**src/rtl/udiv_seq_16by8.sv**
```systemverilog
// Sequential unsigned restoring divider (DW-bit dividend / YW-bit divisor) with valid/ready handshakes.
// Define UDIV_APPROX_EN to drop the low APPROX_BITS dividend bits and shorten the iteration count.
module udiv_seq_16by8 #(
  parameter int DW          = 16,
  parameter int YW          = 8,
  parameter int APPROX_BITS = 2
) (
  input  logic          clk,
  input  logic          rst_n,
  input  logic          in_valid,
  output logic          in_ready,
  input  logic [DW-1:0] z,
  input  logic [YW-1:0] y,
  output logic          out_valid,
  input  logic          out_ready,
  output logic [DW-1:0] q,
  output logic [YW-1:0] r,
  output logic          div_by_zero
);

  localparam int CW = $clog2(DW + 1);
  localparam int RW = YW + 1;
`ifdef UDIV_APPROX_EN
  localparam int SH = APPROX_BITS;
`else
  // The exact build always divides the full dividend.
  localparam int SH = APPROX_BITS - APPROX_BITS;
`endif
  localparam int            NIT   = DW - SH;
  localparam logic [CW-1:0] NIT_C = CW'(NIT);

  typedef enum logic [1:0] {IDLE, CALC, DONE} state_t;

  state_t        state_q;
  logic [RW-1:0] rem_q;
  logic [DW-1:0] quo_q;
  logic [YW-1:0] y_q;
  logic [CW-1:0] cnt_q;
  logic [DW-1:0] q_q;
  logic [YW-1:0] r_q;
  logic          dbz_q;
  logic          in_ready_q;
  logic          out_valid_q;

  logic [RW:0]   shifted;
  logic          ge;
  logic [RW-1:0] rem_d;
  logic [DW-1:0] quo_d;

  // One restoring step: shift the MSB of the quotient register into the remainder, trial-subtract.
  always_comb begin
    shifted = {rem_q, quo_q[DW-1]};
    ge      = (shifted >= {2'b00, y_q});
    rem_d   = ge ? RW'(shifted - {2'b00, y_q}) : shifted[RW-1:0];
    quo_d   = {quo_q[DW-2:0], ge};
  end

  always_ff @(posedge clk or negedge rst_n) begin
    if (!rst_n) begin
      state_q     <= IDLE;
      rem_q       <= '0;
      quo_q       <= '0;
      y_q         <= '0;
      cnt_q       <= '0;
      q_q         <= '0;
      r_q         <= '0;
      dbz_q       <= 1'b0;
      in_ready_q  <= 1'b1;
      out_valid_q <= 1'b0;
    end else begin
      case (state_q)
        IDLE: begin
          if (in_valid && in_ready_q) begin
            y_q        <= y;
            in_ready_q <= 1'b0;
            if (y != '0) begin
              rem_q   <= '0;
              // Low SH bits are cleared so exactly NIT dividend bits are shifted through.
              quo_q   <= (z >> SH) << SH;
              cnt_q   <= NIT_C;
              dbz_q   <= 1'b0;
              state_q <= CALC;
            end else begin
              q_q         <= '1;
              r_q         <= z[YW-1:0];
              dbz_q       <= 1'b1;
              out_valid_q <= 1'b1;
              state_q     <= DONE;
            end
          end
        end
        CALC: begin
          rem_q <= rem_d;
          quo_q <= quo_d;
          cnt_q <= cnt_q - 1'b1;
          if (cnt_q == CW'(1)) begin
            q_q         <= quo_d << SH;
            r_q         <= rem_d[YW-1:0];
            out_valid_q <= 1'b1;
            state_q     <= DONE;
          end
        end
        DONE: begin
          if (out_ready) begin
            out_valid_q <= 1'b0;
            in_ready_q  <= 1'b1;
            state_q     <= IDLE;
          end
        end
        default: begin
          state_q     <= IDLE;
          in_ready_q  <= 1'b1;
          out_valid_q <= 1'b0;
        end
      endcase
    end
  end

  assign in_ready    = in_ready_q;
  assign out_valid   = out_valid_q;
  assign q           = q_q;
  assign r           = r_q;
  assign div_by_zero = dbz_q;

endmodule

```
**config.mk**
```make
export PLATFORM = asap7
export DESIGN_NAME = udiv_seq_16by8
export DESIGN_NICKNAME = d
export VERILOG_FILES = /design/src/rtl/udiv_seq_16by8.sv
export SDC_FILE = /design/constraint.sdc
export NUM_CORES = 1
export LEC_CHECK = 0
export ABC_CLOCK_PERIOD_IN_PS = 345
export CAP_MARGIN = 10
export CORE_ASPECT_RATIO = 1.4
export CORE_MARGIN = 1
export CORE_UTILIZATION = 43
export CORNER = BC
export CTS_CLUSTER_DIAMETER = 8
export DETAILED_ROUTE_END_ITERATION = 10
export DONT_BUFFER_PORTS = 1
export RECOVER_POWER = 50
export SLEW_MARGIN = 20
export SYNTH_ARGS = -nofsm -noshare
export SYNTH_HDL_FRONTEND = slang
export SYNTH_SLANG_ARGS = --single-unit
```
**constraint.sdc**
```tcl
# times in ps, capacitances in fF
create_clock -name clk -period 345 [get_ports clk]
set_clock_uncertainty 15 [all_clocks]
set_input_delay 17.25 -clock clk [delete_from_list [all_inputs] [get_ports clk]]
set_output_delay 17.25 -clock clk [all_outputs]
set_load 0.5 [all_outputs]
```
==> flow_summary.html <==
<table>
<tr><th>Metric</th><th>Value</th></tr>
<tr><th colspan="2">Run status</th></tr>
<tr><td>Outcome</td><td>finished clean</td></tr>
<tr><th colspan="2">STA</th></tr>
<tr><td>TNS Setup</td><td>0 ps</td></tr>
<tr><td>Worst path setup slack after routing</td><td>51.1 ps</td></tr>
<tr><td>Final setup fails</td><td>0</td></tr>
<tr><td>Worst slew slack as a fraction of its limit</td><td>about 31%</td></tr>
<tr><td>Final number of max-transition violations</td><td>0</td></tr>
<tr><td>Hold Fails Final Rpt</td><td>0</td></tr>
<tr><td>Slew at the pin closest to its max-slew limit</td><td>221 ps</td></tr>
<tr><td>Unrepaired setup endpoints after global routing</td><td>no</td></tr>
<tr><td>Shortest period the worst path allows</td><td>294 ps</td></tr>
<tr><td>Maximum achievable frequency</td><td>around 3.4 GHz</td></tr>
<tr><td>Post-route fraction of the period consumed by the critical path</td><td>85.2%</td></tr>
<tr><th colspan="2">Pwr</th></tr>
<tr><td>Share of total power consumed by net switching</td><td>38.6%</td></tr>
<tr><td>Net switching component of the power</td><td>0.000626 W</td></tr>
<tr><td>Leakage component of the power</td><td>~33 nW</td></tr>
<tr><td>Max rail drop VDD</td><td>6.26 mV</td></tr>
<tr><td>Share of total power in the clock network</td><td>between 10% and 20%</td></tr>
<tr><td>Portion of total power attributed to combinational logic</td><td>between 40% and 50%</td></tr>
<tr><td>Cell Pwr Density</td><td>24,500 nW/um2</td></tr>
<tr><td>P_int</td><td>between 0.0009 and 0.001 W</td></tr>
<tr><td>Fraction of power consumed by sequential logic</td><td>between 30 and 40%</td></tr>
<tr><th colspan="2">Layout</th></tr>
<tr><td>Net count of the finished layout</td><td>548</td></tr>
<tr><td>Number of fillers in the final layout</td><td>664</td></tr>
<tr><td>P&amp;R area growth vs syn</td><td>24.8%</td></tr>
<tr><td>Area taken by multi-input logic gates</td><td>approximately 24 um2</td></tr>
<tr><td>Share of final-layout standard cells stronger than drive strength 1</td><td>about a third</td></tr>
<tr><td>Final Instance Count excl. Fillers</td><td>619</td></tr>
<tr><td>Area of all sequential standard cells</td><td>roughly 25 um2</td></tr>
<tr><td>Inserted Diodes</td><td>0</td></tr>
<tr><th colspan="2">Synth</th></tr>
<tr><td>Sequential-to-total area share from yosys stat</td><td>between 40% and 50%</td></tr>
<tr><td>Post-synthesis instance total</td><td>approximately 360</td></tr>
<tr><td>Number of unique standard cell types used by synthesis</td><td>36</td></tr>
<tr><td>Share of the synthesized area in the top cell type</td><td>48.0%</td></tr>
<tr><td>Syn. warnings</td><td>1</td></tr>
<tr><td>Post-Synthesis Mean Instance Area</td><td>0.148 um2</td></tr>
<tr><td>Leading area contributor after synthesis</td><td>DFFASRHQNx1_ASAP7_75t_R</td></tr>
<tr><td>Synth area leaders</td><td>DFFASRHQNx1_ASAP7_75t_R 48%, AOI21x1_ASAP7_75t_R 7.1%, NAND2x1_ASAP7_75t_R 4.8%</td></tr>
<tr><td>Post-synthesis sequential element count</td><td>between 60 and 70</td></tr>
<tr><td>Post-synthesis instance area</td><td>52.9 um2</td></tr>
<tr><th colspan="2">Clock tree</th></tr>
<tr><td>Clock latency reported for the late side of the worst-skew pair</td><td>47 ps</td></tr>
<tr><td>Maximum root-to-sink buffer count</td><td>2</td></tr>
<tr><td>Clock sink count</td><td>between 60 and 70</td></tr>
<tr><td>Quantity of hold-fixing buffers added after cts</td><td>98</td></tr>
<tr><td>CTS root buffer</td><td>BUFx4_ASAP7_75t_R</td></tr>
<tr><td>Clock input transition at the sequential cells of the worst setup and hold paths</td><td>18 ps</td></tr>
<tr><td>CTS resizes</td><td>0</td></tr>
<tr><td>Post-CTS setup repair buffer count</td><td>0</td></tr>
<tr><td>CTS buffer count</td><td>9</td></tr>
<tr><td>Clock tree from TritonCTS</td><td>built</td></tr>
<tr><td>Number of H-tree branching levels</td><td>3</td></tr>
<tr><th colspan="2">Floorplanning</th></tr>
<tr><td>Cell row count</td><td>48</td></tr>
<tr><td>Effective utilization at floorplan</td><td>43.7%</td></tr>
<tr><td>Vertical die dimension</td><td>roughly 15 um</td></tr>
<tr><td>Core Footprint</td><td>between 100 and 150 um2</td></tr>
<tr><td>Boundary Pins</td><td>55</td></tr>
<tr><td>Floorplan die width</td><td>11.4 um</td></tr>
<tr><td>Total Die Area</td><td>172 um2</td></tr>
<tr><th colspan="2">Critical path</th></tr>
<tr><td>Ordered list of cells on the worst path</td><td>INVx1 -&gt; AND2x2 -&gt; FAx1 -&gt; MAJx2 -&gt; OA211x2 -&gt; OR3x1 -&gt; AND2x2 -&gt; OR3x1 -&gt; AOI22x1</td></tr>
<tr><td>Worst-path cell with the longest stage delay</td><td>DFFASRHQNx1_ASAP7_75t_R</td></tr>
<tr><td>First element of the critical path</td><td>y_q[0]</td></tr>
<tr><td>Slowest stage delay, CP</td><td>approximately 52 ps</td></tr>
<tr><td>Max Fanout on Critical Path</td><td>12</td></tr>
<tr><td>CP Class</td><td>flop to flop</td></tr>
<tr><td>Required arrival time at the worst endpoint</td><td>approximately 360 ps</td></tr>
<tr><td>Critical register-to-register path startpoint</td><td>y_q[0]</td></tr>
<tr><td>WP data arrival</td><td>311 ps</td></tr>
<tr><td>Sort of element at the start of the critical path</td><td>flop</td></tr>
<tr><td>R2R setup slack</td><td>slightly above 50 ps</td></tr>
<tr><td>Crit. End Element</td><td>flop</td></tr>
<tr><th colspan="2">Placed design</th></tr>
<tr><td>Pre-CTS setup slack</td><td>roughly 54 ps</td></tr>
<tr><td>Cells after DPL</td><td>505</td></tr>
<tr><td>Final weighted congestion in routability-driven placement</td><td>~0.54</td></tr>
<tr><td>HPWL after detailed placement</td><td>728 um</td></tr>
<tr><td>Count of input and output buffers</td><td>0</td></tr>
<tr><th colspan="2">Drt</th></tr>
<tr><td>Final ANT Viol Nets</td><td>0</td></tr>
<tr><td>Post-DR vias/cell</td><td>roughly 6</td></tr>
<tr><td>Routed wire length</td><td>1.06 mm</td></tr>
<tr><td>First-pass iteration count of the detailed router</td><td>4</td></tr>
<tr><td>Routed via count</td><td>3,819</td></tr>
<tr><td>Wire length per cell</td><td>~1.7 um</td></tr>
<tr><td>Detailed router's first-iteration violation count</td><td>94</td></tr>
<tr><td>Detailed-route DRC error count</td><td>0</td></tr>
<tr><th colspan="2">Global routing</th></tr>
<tr><td>Total global-route track usage</td><td>7.93%</td></tr>
<tr><td>Wire length of the first global-routing pass</td><td>1.74 mm</td></tr>
<tr><td>Via count of the first global-routing pass</td><td>3,800</td></tr>
<tr><td>Leftover overflow at the end of global routing</td><td>0</td></tr>
<tr><td>Largest net degree at the start of global routing</td><td>68</td></tr>
<tr><th colspan="2">Min path</th></tr>
<tr><td>Hold WC Path Type</td><td>primary input to asynchronous set/reset pin</td></tr>
<tr><th colspan="2">Job</th></tr>
<tr><td>Max-cap violation count</td><td>0</td></tr>
</table>
-- power by group through the flow --
stage	Combinational [W]	Clock, W	Sequential, W
floorplan	0.000678	0	0.000618
global placement	0.000706	0	0.000638
detailed placement	0.000711	0	0.000641
CTS	0.000788	0.000202	0.000634
global route	0.000827	0.000210	0.000644
finish	0.000786	0.000200	0.000633
-- final cells by class --
cell class / instances / area share (%)
Timing Repair Buffer: 103 / 11.6
Tie cell: 67 / 4.44
Inverter: 50 / 3.35
Clock inverter: 6 / 0.706
Tap cell: 96 / 4.24
Sequential cell: 67 / 38.4
Clock buffer: 10 / 1.66
Multi-Input combinational cell: 220 / 35.6
-- Yosys cell counts (all sizes together) --
cell,number
INV,50
NOR3,2
MAJ,2
BUF,19
FA,2
AND3,24
AO32,7
DFFASRHQN,67
OA21,11
OR5,1
XNOR2,7
AO221,1
NOR2,9
AND4,2
OAI21,5
AO222,1
NAND3,2
NAND2,29
XOR2,3
AO21,21
AO22,5
OR4,1
AND5,1
AOI22,5
OA211,17
OA22,3
AOI21,32
AND2,13
OR3,11
TIEHI,1
OR2,3
-- worst max-delay path: cells and delay by family, from the launching register on --
family                     cells  cell delay (ps)
buffers and inverters          1               13
DFF                            1               52
adders and majority gates      2               43
and+or+nand+nor                4              117
AOI/OAI and AO/OA              2               38
-- path summary, 6_finish.rpt --
kind                             to  depth (start not counted)
max                            r[4]                          9
max in group asynchronous  in_ready                          1
min                           q[13]                          1
min in group clk             y_q[6]                          5
max reg2reg                    r[4]                          9
min reg2reg                    q[3]                          1
-- per-layer routing --
layer	vias to the layer above	track usage (%)	wire length (um)
M7	-	0	0
M5	0	2.65	38
M1	1459	-	-
M6	0	0	0
M3	154	16.8	546
M4	40	2.50	83
M2	2166	16.6	387
-- metrics by stage --
| step | hold slack [ps] | power (W) | util (%) | instance area (um2) |
|---|---|---|---|---|
| 5_1_grt | 1.23 | 0.00168 | 54.6 | 66.1 |
| 4_1_cts | 1.27 | 0.00162 | 54.6 | 66.1 |
| 6_report | 0.901 | 0.00162 | 54.6 | 66.1 |
| 2_1_floorplan | -23.5 | 0.00130 | - | 55.8 |
| 3_3_place_gp | -13.3 | 0.00134 | 47.4 | 57.4 |
| 3_5_place_dp | -13.3 | 0.00135 | 47.4 | 57.4 |
-- cells in the final DEF (no fill, tap or decap), types with 4 or more instances in the layout --
cell type,n
NOR2x1_ASAP7_75t_R,9
XNOR2x1_ASAP7_75t_R,4
AO22x1_ASAP7_75t_R,5
AND3x1_ASAP7_75t_R,24
OAI21x1_ASAP7_75t_R,5
AO21x1_ASAP7_75t_R,21
DFFASRHQNx1_ASAP7_75t_R,67
INVx1_ASAP7_75t_R,48
BUFx4_ASAP7_75t_R,9
AO32x1_ASAP7_75t_R,7
NAND2x1_ASAP7_75t_R,29
OA21x2_ASAP7_75t_R,11
OA211x2_ASAP7_75t_R,17
BUFx2_ASAP7_75t_R,98
AND2x2_ASAP7_75t_R,13
AOI21x1_ASAP7_75t_R,32
AOI22x1_ASAP7_75t_R,5
BUFx3_ASAP7_75t_R,4
TIEHIx1_ASAP7_75t_R,67
INVx3_ASAP7_75t_R,5
OR3x1_ASAP7_75t_R,11
-- logic make-up after synthesis --
kind of cell	share of synthesized area [%]
AND/OR/NAND/NOR	16.9
other	0.0826
flip-flops	48.0
AO/OA/AOI/OAI	23.1
buffers and inverters	7.49
XOR/XNOR	3.14
adder cells (fa/ha/maj)	1.27
-- registers in the layout (all words and copies together), names as in the netlist --
name,count
out_valid,1
in_ready,1
cnt_q,5
y_q,8
rem_q,9
div_by_zero,1
quo_q,16
r,8
state_q,2
q,16
No activity file was read; power rests on OpenSTA's default activity.
